===== config.mk =====
export PLATFORM = asap7
export DESIGN_NAME = add_sub_serial
export DESIGN_NICKNAME = d
export VERILOG_FILES = /design/src/rtl/add_sub_serial.sv
export SDC_FILE = /design/constraint.sdc
export NUM_CORES = 1
export LEC_CHECK = 0
export BUFFER_PORTS_ARGS = -buffer_cell BUFx2_ASAP7_75t_R
export CAP_MARGIN = 20
export CORE_ASPECT_RATIO = 1.25
export CORE_UTILIZATION = 55
export CORNER = BC
export DETAILED_ROUTE_END_ITERATION = 6
export GPL_ROUTABILITY_DRIVEN = 0
export GPL_TIMING_DRIVEN = 0
export PLACE_DENSITY = 0.81
export SYNTH_ARGS = -nofsm -noshare
export SYNTH_HDL_FRONTEND = slang
export SYNTH_SLANG_ARGS = --single-unit
export TNS_END_PERCENT = 5

===== constraint.sdc =====
# times in ps, capacitances in fF
create_clock -name clk -period 360 [get_ports clk]
set_input_delay 72 -clock clk [delete_from_list [all_inputs] [get_ports clk]]
set_output_delay 72 -clock clk [all_outputs]
set_load 1 [all_outputs]

===== src/rtl/add_sub_serial.sv =====
// add_sub_serial
//   Bit-serial adder/subtractor. One full-adder stage processes one operand
//   bit per clock, LSB first. Subtraction is done as A + ~B + 1 by inverting
//   B at accept time and seeding the carry register with 1.
//
// Ports
//   clk    in   rising-edge clock
//   rst_n  in   asynchronous active-low reset
//   start  in   request a new operation (accepted in IDLE or DONE)
//   sub    in   0: A+B, 1: A-B (sampled with start)
//   A, B   in   WIDTH-bit operands (sampled with start)
//   busy   out  high while bits are being processed
//   done   out  one-cycle pulse when S/C/V are valid
//   S      out  WIDTH-bit result, held until the next accepted start
//   C      out  carry out of MSB (for subtract: 1 = no borrow)
//   V      out  two's-complement overflow
//
// state | meaning
// IDLE  | waiting for start
// RUN   | one operand bit per clock, WIDTH cycles
// DONE  | results valid, done pulse; start here chains the next operation
module add_sub_serial #(
  parameter int WIDTH = 4
) (
  input  logic             clk,
  input  logic             rst_n,
  input  logic             start,
  input  logic             sub,
  input  logic [WIDTH-1:0] A,
  input  logic [WIDTH-1:0] B,
  output logic             busy,
  output logic             done,
  output logic [WIDTH-1:0] S,
  output logic             C,
  output logic             V
);

  localparam int CW = (WIDTH > 1) ? $clog2(WIDTH) : 1;

  typedef enum logic [1:0] {
    IDLE = 2'd0,
    RUN  = 2'd1,
    DONE = 2'd2
  } state_t;

  state_t           state;
  state_t           state_nxt;
  logic [WIDTH-1:0] a_sr;
  logic [WIDTH-1:0] b_sr;
  logic             carry;
  logic [CW-1:0]    cnt;

  logic accept;
  logic last_bit;
  logic sum_bit;
  logic carry_out;

  assign accept    = start && ((state == IDLE) || (state == DONE));
  assign last_bit  = (cnt == CW'(WIDTH - 1));
  assign sum_bit   = a_sr[0] ^ b_sr[0] ^ carry;
  assign carry_out = (a_sr[0] & b_sr[0]) | (carry & (a_sr[0] ^ b_sr[0]));

  // state register
  always_ff @(posedge clk or negedge rst_n) begin
    if (!rst_n) begin
      state <= IDLE;
    end else begin
      state <= state_nxt;
    end
  end

  // next-state logic
  always_comb begin
    state_nxt = state;
    case (state)
      IDLE:    if (start) state_nxt = RUN;
      RUN:     if (last_bit) state_nxt = DONE;
      DONE:    state_nxt = start ? RUN : IDLE;
      default: state_nxt = IDLE;
    endcase
  end

  // outputs
  always_comb begin
    busy = (state == RUN);
    done = (state == DONE);
  end

  // serial datapath
  always_ff @(posedge clk or negedge rst_n) begin
    if (!rst_n) begin
      a_sr  <= '0;
      b_sr  <= '0;
      carry <= 1'b0;
      cnt   <= '0;
      S     <= '0;
      C     <= 1'b0;
      V     <= 1'b0;
    end else if (accept) begin
      a_sr  <= A;
      b_sr  <= B ^ {WIDTH{sub}};
      carry <= sub;
      cnt   <= '0;
      S     <= '0;
    end else if (state == RUN) begin
      a_sr  <= {1'b0, a_sr[WIDTH-1:1]};
      b_sr  <= {1'b0, b_sr[WIDTH-1:1]};
      carry <= carry_out;
      // sum enters at the MSB so bit 0 ends up in S[0] after WIDTH shifts
      S     <= {sum_bit, S[WIDTH-1:1]};
      if (last_bit) begin
        C <= carry_out;
        // carry into the MSB is the carry register on this cycle
        V <= carry ^ carry_out;
      end else begin
        cnt <= cnt + 1'b1;
      end
    end
  end

endmodule

Word-level counts from Yosys, hierarchy flattened:

Cells that the tools add are included.

* add/subtract/negate cells: 1
* $mul: 0
* div/mod/pow operators: 0
* order comparisons: 0
* equality and inequality tests: 6
* shift-type cells: 0
* multiplexer cells: 15
* bitwise operators: 8
* reductions and logical operators: 7

Operator list (number)
* two-way mux 4 bit: 6
* two-way mux 2 bit: 5
* one-hot mux 2 bit (3 select lines): 1
* == test 2 bit (second input constant): 2
* inequality test 2 bit (second input constant): 2
* AND reduction 2 bit: 2
* XOR 4 bit: 1
* two-way mux 1 bit: 3
* AND reduction 3 bit: 1
* XOR 1 bit: 3
* adder 2 x 1 -> 2 bit (second input constant): 1
* bitwise AND 1 bit: 2
* == test 2 x 1 -> 1 bit (second input constant): 1
* zero test 2 bit: 1
* inequality test 2 x 1 -> 1 bit (second input constant): 1
* nonzero test 2 bit: 1
* logical AND 1 bit: 1
* logical OR 1 bit: 1
* NOT 1 bit: 1
* OR 1 bit: 1

* flip-flop bits (word level): 19
* latch bits: 0
* bits in writable memories: 0
* ROM bits: 0
* bits of input ports: 12
* output and inout bits: 8
* word-level logic and storage cells: 45
* memories kept: 0

Longest topological paths before layout:

Gate-level depths: netlist (run 1).

* depth in word-level cells: 5
* gate-level depth with buffers: 4
* depth with buffers taken out: 4

Worst setup path before layout (run 1):

No wires, ideal clock.

* kind: flip-flop to output port
* start: reg state[0]
* end: out done
* arrival: 107.0 ps
* required time: 288.0 ps
* path slack: 181.0 ps
* stages on the path, launching flop included: 3
* cells stage by stage: DFFASRHQNx1 BUFx2 AND2x2

* cells in the longest elaborated chain, start to end: 1

Ends and longest elaborated chain
* start, declared: RTL line 46 `state_t state;`
* start signal, assigned: RTL line 68 `state <= state_nxt;`
* == test 2 bit: RTL line 86 `done = (state == DONE);`
* end, declared: RTL line 32 `output logic done,`

No other way between the ends.

Worst setup path after layout (run 1):

Same ends and word-level chain as after synthesis.

==> results.cfg, run 1 <==
[critical_path]
endpoint_kind = output pin
required_ps = 288
slowest_delay_ps = 65
path_class = reg -> out
crit_arrival_ps = 167
worstSetupStartpointType = flip-flop
critPathSlowestCell = DFFASRHQNx1
cp_common_cell = BUFx2
crit_chain = BUFx2 > AND2x2 > BUFx2
cp_max_fo = 10

[drt]
vias_per_cell = 5.77
drcViolationCount = 0
dr.first_iter.drc_count = 9
dr.pass1.iters = 3
post_drt_wl_per_cell_microns = 1.46
via_count = 987
wl_microns = 250
ant_nets = 0

[clock_tree]
clock_latency_ps = 34
post_cts.repair.setup_buffers = 0
hold_buffers = 0
clock-sinks = 19
clockBufferDepth = 2
cts.clk_slew.worst_paths_ps = 24
h-tree-depth = 1
numCtsBuffers = 3
ctsResizeCount = 0
root_buffer = BUFx2
tritoncts = built

[synthesis]
avgSynthCellArea_sq_um = 0.158
synth-simple-area-share = 0.111
synth_xor_area_frac = 0.0562
syn_inst = 90
synth_compound_area_frac = 0.220
synth-seq-area-share = 0.505
ys_async_sr_fraction = 1.00
synth_fa_ha_area_frac = 0.0143
synth_comb_area_leader = compound AO/OA/AOI/OAI gates
synth_warnings = 1
ys.flop_type = DFFASRHQNx1
netlist_area_sq_um = 14.3
synth_cell_type_count = 24
ys_seq_elements = 19

[placement]
port_buffers = 19
place_hpwl_microns = 189
post_dp_cell_area_sq_um = 17.6

[grt]
grt_use_total = 0.0660
grt_max_degree = 20
grt_pass1_wl_microns = 410
grt_overflow = 0
grt_pass1_vias = 935

[sta]
min_period_ps = 239
fin_tns_setup_ps = 0
tightestPinTransition_ps = 60.8
hold_viol = 0
fin_skew_ps = 2.42
final.period_utilization = 0.665
drv_slew = 0
setup_violations = 0
rsz0062_at_grt = no
clock.fmax_ghz = 4.18
slew_headroom = 0.810

[pwr]
p_per_area_nw_per_um2 = 23600
p_leak_nw = 7.75
ir_drop_mv = 7.58
total_power_uw = 421

[floorplanning]
io_pins = 20
coreArea_sq_um = 24.2
die_w_microns = 6.55
rows = 20
dieArea_sq_um = 50.4
die_h_microns = 7.69
initial_core_util = 0.589

[layout]
fillers = 126
final_util = 0.739
fin_area_sq_um = 17.9
insertedDiodeCount = 0
num-nets-final = 145
layout-drive-gt1-share = 0.366
area_delta_synth_final_pct = 25.5

[hold_path]
hp-class = reg -> reg

[run_status]
status = finished clean

[job]
cap_violations = 0
## registers in the layout, summed over array words and instances, names as in the netlist
register and count:
carry 1, cnt 2, a_sr 4, S 4, b_sr 4, state 2, C 1, V 1
## cell usage after synthesis (all sizes together) (2+ instances only)
cell type	number	share of area
XOR2	5	0.056
OR4	2	0.014
BUF	5	0.036
AO32	8	0.065
AO221	2	0.020
OA21	2	0.014
AO21	5	0.031
OAI21	2	0.016
OR3	3	0.018
INV	17	0.054
DFFASRHQN	19	0.51
AOI21	2	0.016
AND3	4	0.025
AND2	4	0.025
AO31	2	0.033
OR2	2	0.012
## kinds of logic (layout without fill, tap and decap cells)
group,Yosys count,after routing
fa+ha+maj,1,1
buf+inv,22,45
compound gates,25,25
simple gates,17,17
xor+xnor,5,5
other cells,1,19
flops,19,19
## layer usage
metal  track usage  share of wire  wire length [microns]  vias to the layer above
M7               0              0                      0                        -
M6               0              0                      0                        0
M5          0.0415          0.064                     16                        0
M4          0.0221           0.11                     28                       15
M3           0.131           0.50                    125                       69
M2           0.130           0.32                     80                      534
M1               -              -                      -                      369
## area by class of cell
type	count	area [sq um]	share of cell area
Inverter	17	0.773	0.0432
Clock buffer	4	0.292	0.0163
Sequential cell	19	7.20	0.403
Buffer	5	0.510	0.0285
Tap cell	40	1.17	0.0652
Multi-Input combinational cell	48	5.73	0.320
Tie cell	19	0.831	0.0465
Timing Repair Buffer	19	1.39	0.0774
## power by group
group          switching, mW  leakage (nW)  internal (mW)  total (mW)
Clock                 0.0243         0.174         0.0149      0.0392
Sequential            0.0290          2.15          0.130       0.159
Combinational          0.104          5.43          0.119       0.223
## layout by cell type (no fill, tap or decap)
| cell type | instances |
|---|---|
| AND2x2 | 4 |
| AND3x1 | 4 |
| AND4x1 | 1 |
| AO21x1 | 5 |
| AO221x1 | 2 |
| AO31x2 | 2 |
| AO32x1 | 8 |
| AOI21x1 | 2 |
| BUFx2 | 26 |
| BUFx6f | 2 |
| DFFASRHQNx1 | 19 |
| FAx1 | 1 |
| INVx1 | 15 |
| INVx2 | 2 |
| NAND2x2 | 1 |
| OA211x2 | 1 |
| OA21x2 | 2 |
| OA31x2 | 1 |
| OAI21x1 | 2 |
| OR2x2 | 2 |
| OR3x1 | 3 |
| OR4x1 | 2 |
| TIEHIx1 | 19 |
| XOR2x2 | 5 |
## final timing paths
path	slack (ps)	start	cells after the start	to
worst min-delay path	39	V$_DFFE_PN0P_	1	V$_DFFE_PN0P_
worst min register to register	39	V$_DFFE_PN0P_	1	V$_DFFE_PN0P_
min in group asynchronous	42	rst_n	1	V$_DFFE_PN0P_
max in group asynchronous	304	rst_n	1	a_sr[1]$_DFFE_PN0P_
worst max register to register	194	b_sr[0]$_DFFE_PN0P_	4	V$_DFFE_PN0P_
worst max-delay path	121	state[0]$_DFFE_PN0P_	3	done
## through the flow
step / setup WS (ps) / hold slack [ps] / cells
2_1_floorplan: 181 / 36.9 / 108
3_3_place_gp: 162 / 37.8 / 167
3_5_place_dp: 162 / 38.4 / 167
4_1_cts: 121 / 38.8 / 171
5_1_grt: 114 / 40.2 / 171
6_report: 121 / 38.7 / 171
## critical path, delay by kind of cell (launching register included)
kind / cells / cell delay [ps]
buf+inv: 2 / 47
simple gates: 1 / 20
flops: 1 / 65
No activity file was read; power rests on OpenSTA's default activity.
==> run 2, diff against run 1 <==
Settings changed: ABC_AREA from default to 1, PLACE_DENSITY 0.81 to 0.8.
Clock period 360 ps to 230 ps, I/O delays scaled along.
==> run 2 against run 1 <==
  * Core utilization shrank 3.1 points
  * Register-to-register slack worse by 110 ps
  * Sequential share of layout area is 4.6 points lower
  * Largest power group unchanged
  * Highest routed layer unchanged
==> results.cfg, run 2 <==
[layout]
insertedDiodeCount = 0
final_common_cell = INVx1
num-nets-final = 165
final_util = 0.708
area_delta_synth_final_pct = 24.0
layout_common_cells = 23 x INVx1, 22 x BUFx2, 19 x DFFASRHQNx1, 19 x TIEHIx1, 15 x NOR2x1
fin_area_sq_um = 20.2
layout-drive-gt1-share = 0.258
reg.largest.list = S x4, a_sr x4, b_sr x4
fillers = 168

[synthesis]
syn_inst = 110
synthTopCellsByArea = DFFASRHQNx1 44%, NOR2x1 8.0%, INVx1 6.2%
synth_compound_area_frac = 0.166
synth_xor_area_frac = 0.0492
synth_cell_type_count = 19
ys.flop_type = DFFASRHQNx1
synth-seq-area-share = 0.441
synth_largest_area_cell = DFFASRHQNx1
ys_async_sr_fraction = 1.00
synth_comb_area_leader = simple AND/OR/NAND/NOR gates
synth-simple-area-share = 0.222
synth_fa_ha_area_frac = 0.0125
synth_top_area_share = 0.441
ys_seq_elements = 19
synthTopCellsByCount = 23 x INVx1, 19 x DFFASRHQNx1, 15 x NOR2x1
avgSynthCellArea_sq_um = 0.148
netlist_area_sq_um = 16.3
synth_most_common_cell = INVx1
synth_warnings = 1

[grt]
grt_use_total = 0.0598
grt_pass1_wl_microns = 436
grt_pass1_vias = 1032
grt_max_degree = 20
grt_overflow = 0

[critical_path]
path_buf_inv = 3
worstSetupStartpointType = flip-flop
r2r_slack_ps = 80
cp_max_fo = 10
endpoint_kind = output pin
path_class = reg -> out
crit_chain = INVx1 > NOR2x1 > BUFx6f > BUFx2
crit_arrival_ps = 156
critPathSlowestCell = DFFASRHQNx1
crit_family = flip-flops
slowest_delay_ps = 56
required_ps = 184

[drt]
drcViolationCount = 0
ant_nets = 0
wl_microns = 246
dr.pass1.iters = 2
via_count = 985
dr.first_iter.drc_count = 24
post_drt_wl_per_cell_microns = 1.26
vias_per_cell = 5.05

[pwr]
p_per_area_nw_per_um2 = 38600
p_leak_nw = 8.99
total_power_uw = 781
ir_drop_mv = 16.9

[sta]
fin_tns_setup_ps = 0
clock.fmax_ghz = 4.96
hold_viol = 0
setup_violations = 0
setup_ws_ps = 28.2
min_period_ps = 202
tightestPinTransition_ps = 62.0
fin_skew_ps = 3.09
drv_slew = 0
final.period_utilization = 0.877
rsz0062_at_grt = no
slew_headroom = 0.806

[floorplanning]
die_w_microns = 6.87
die_h_microns = 8.09
rows = 22
io_pins = 20
coreArea_sq_um = 28.5
dieArea_sq_um = 55.6
initial_core_util = 0.571

[clock_tree]
cts.clk_slew.worst_paths_ps = 25
h-tree-depth = 1
tritoncts = built
ctsResizeCount = 0
clock-sinks = 19
clock_latency_ps = 34
numCtsBuffers = 3
root_buffer = BUFx2
hold_buffers = 0
clockBufferDepth = 2
post_cts.repair.setup_buffers = 0

[placement]
pre_cts_slack_ps = 69.5
place_hpwl_microns = 201
post_dp_cell_area_sq_um = 19.8
port_buffers = 19

[job]
cap_violations = 0

[run_status]
status = finished clean

[hold_path]
hp-class = in -> async
-- run 2: logic make-up after synthesis --
| group | Yosys count |
|---|---|
| other cells | 1 |
| buf+inv | 29 |
| fa+ha+maj | 1 |
| xor+xnor | 5 |
| simple gates | 33 |
| flops | 19 |
| compound gates | 22 |
-- run 2: final cells by class --
cell class / instances / area [sq um] / share of cell area
inverter: 25 / 1.15 / 0.0570
timing repair buffer: 19 / 1.39 / 0.0685
tap: 44 / 1.28 / 0.0634
buffer: 4 / 0.583 / 0.0288
tie: 19 / 0.831 / 0.0411
sequential: 19 / 7.20 / 0.356
clock buffer: 4 / 0.452 / 0.0224
multi-input combinational: 61 / 7.33 / 0.363
-- run 2: report_power, final --
group          internal (mW)  leakage, nW  switching [mW]
sequential             0.206         2.14          0.0505
clock                 0.0470        0.359          0.0392
combinational          0.174         6.49           0.264
-- run 2: final timing paths --
check,from,to,depth (start not counted)
min reg2reg,b_sr[3]$_DFFE_PN0P_,b_sr[3]$_DFFE_PN0P_,1
min,rst_n,S[2]$_DFFE_PN0P_,1
max,state[1]$_DFFE_PN0P_,busy,4
max reg2reg,carry$_DFFE_PN0P_,carry$_DFFE_PN0P_,5
min in group clk,A[3],a_sr[3]$_DFFE_PN0P_,3
max in group asynchronous,rst_n,b_sr[2]$_DFFE_PN0P_,1
-- run 2: metrics by stage --
stage	std cells	hold slack [ps]
3_5_place_dp	191	37.6
3_3_place_gp	191	37.2
2_1_floorplan	128	29.1
6_report	195	15.4
5_1_grt	195	15.9
4_1_cts	195	16.6
-- run 2: layer usage --
layer  wire length, microns  GRT usage
M2                       84      0.111
M3                      132      0.130
M4                       18     0.0233
M5                       10     0.0260
M6                        0          0
M7                        0          0
==> run 3, diff against run 2 <==
Settings changed: ABC_AREA 1 to default, ABC_CLOCK_PERIOD_IN_PS from default to 230, GPL_TIMING_DRIVEN 0 to 1, PLACE_DENSITY 0.8 to 0.81.
==> run 3 against run 2 <==
  * Register-to-register slack got worse by 16 ps
  * Setup slack got worse by 7.4 ps
  * Sequential power fell by 3%
  * Clock power fell by 31%
==> results.cfg, run 3 (synthesis gave the netlist of run 1 again) <==
[layout]
reg.largest.list = S x4, a_sr x4, b_sr x4
final_common_cell = BUFx2
insertedDiodeCount = 0
layout_common_cells = 23 x BUFx2, 19 x DFFASRHQNx1, 19 x TIEHIx1
num-nets-final = 141
layout.cells.non_filler = 167
area_delta_synth_final_pct = 22.5
fillers = 134
layout-drive-gt1-share = 0.346

[clock_tree]
hold_buffers = 0
clock_latency_ps = 33
tritoncts = built
root_buffer = BUFx2
h-tree-depth = 1
clock-sinks = 19
numCtsBuffers = 3
cts.clk_slew.worst_paths_ps = 23
ctsResizeCount = 0
post_cts.repair.setup_buffers = 0
clockBufferDepth = 2

[critical_path]
critPathSlowestCell = DFFASRHQNx1
slowest_delay_ps = 71
cp.depth = 3
cp_max_fo = 13
endpoint_kind = output pin
crit_family = flip-flops
required_ps = 184
worstSetupStartpointType = flip-flop
path_buf_inv = 2
crit_arrival_ps = 163
crit_chain = INVx2 > AND2x2 > BUFx2
rr_worst_depth = 3
path_class = reg -> out

[sta]
clock.fmax_ghz = 4.78
tightestPinTransition_ps = 68.8
min_period_ps = 209
slew_headroom = 0.785
fin_skew_ps = 2.32
rsz0062_at_grt = no
drv_slew = 0
fin_tns_setup_ps = 0
hold_viol = 0
setup_violations = 0
setup_ws_ps = 20.8
final.period_utilization = 0.910

[drt]
m2_length_microns = 77
post_drt_wl_per_cell_microns = 1.44
wl_microns = 240
dr.pass1.iters = 3
vias_per_cell = 5.77
dr_wl_m4_microns = 22
drcViolationCount = 0
ant_nets = 0
dr.first_iter.drc_count = 25
via_count = 964
m3_wirelength_microns = 129

[grt]
grt_use_total = 0.0639
grt_pass1_vias = 976
grt_overflow = 0
grt_pass1_wl_microns = 416
grt_max_degree = 20

[floorplanning]
die_w_microns = 6.55
coreArea_sq_um = 24.2
initial_core_util = 0.589
rows = 20
dieArea_sq_um = 50.4
die_h_microns = 7.69
io_pins = 20

[pwr]
power.share.clock = 0.095
p_leak_nw = 7.37
p_int_uw = 393
p_sw_frac = 0.379
combPwrFrac = 0.514
ir_drop_mv = 11.7
p_per_area_nw_per_um2 = 36200
power.switching_uw = 240
power_frac_seq = 0.392

[placement]
dpl.cell_count = 163
pre_cts_slack_ps = 60.7
port_buffers = 19
place_hpwl_microns = 191

[job]
cap_violations = 0

[hold_path]
hp-class = in -> async

[run_status]
status = finished clean
[run 3: changes by cell type in the layout (fill, tap and decap cells not counted), sizes merged, moves of 3 or more]
cell,change
AO32,+8
AO21,+4
BUF,-3
OAI21,-6
NAND2,-8
AND2,+4
INV,-8
OAI22,-6
NAND3,-6
NOR2,-16
OR3,+3
AOI21,-5
[run 3: metrics by stage]
step	area [sq um]	hold WS, ps	utilization	power [mW]
2_1_floorplan	15.0	29.1	-	0.539
3_3_place_gp	17.2	38.2	0.710	0.571
3_5_place_dp	17.2	38.9	0.710	0.576
4_1_cts	17.5	18.3	0.722	0.634
5_1_grt	17.5	17.6	0.722	0.654
6_report	17.5	15.8	0.722	0.633
[run 3: worst reg2reg max path: cells and delay by family (launching register included)]
family / cells / stage delay [ps]
flops: 1 / 71
buf+inv: 1 / 27
compound gates: 2 / 56
[run 3: area by class of cell]
cell class,instances,area [sq um],share of cell area
Clock buffer,4,0.292,0.0167
Inverter,17,0.773,0.0442
Multi-Input combinational cell,48,5.73,0.328
Sequential cell,19,7.20,0.412
Tap cell,40,1.17,0.0668
Tie cell,19,0.831,0.0476
Timing Repair Buffer,20,1.47,0.0843
[run 3: worst paths after layout]
check | start | end | slack (ps)
setup / recovery | state[1]$_DFFE_PN0P_ | done | 21
hold / removal | rst_n | C$_DFFE_PN0P_ | 16
setup reg to reg | state[1]$_DFFE_PN0P_ | b_sr[3]$_DFFE_PN0P_ | 65
hold reg to reg | V$_DFFE_PN0P_ | V$_DFFE_PN0P_ | 40
max in group asynchronous | rst_n | b_sr[2]$_DFFE_PN0P_ | 199
min in group clk | A[3] | a_sr[3]$_DFFE_PN0P_ | 26
[run 3: power by group through the flow]
| stage | registers, mW | logic (mW) | clock network [mW] |
|---|---|---|---|
| after floorplan | 0.248 | 0.291 | 0 |
| after global placement | 0.251 | 0.320 | 0 |
| after detailed placement | 0.252 | 0.323 | 0 |
| after CTS | 0.248 | 0.325 | 0.0604 |
| after global routing | 0.252 | 0.339 | 0.0633 |
| final | 0.248 | 0.325 | 0.0598 |
[run 3: layer usage]
metal,global-route usage,vias to the layer above,part of all wire
M5,0.0254,0,0.042
M6,0,0,0
M7,0,-,0
M1,-,361,-
M4,0.0195,12,0.092
M2,0.130,544,0.32
M3,0.136,47,0.54
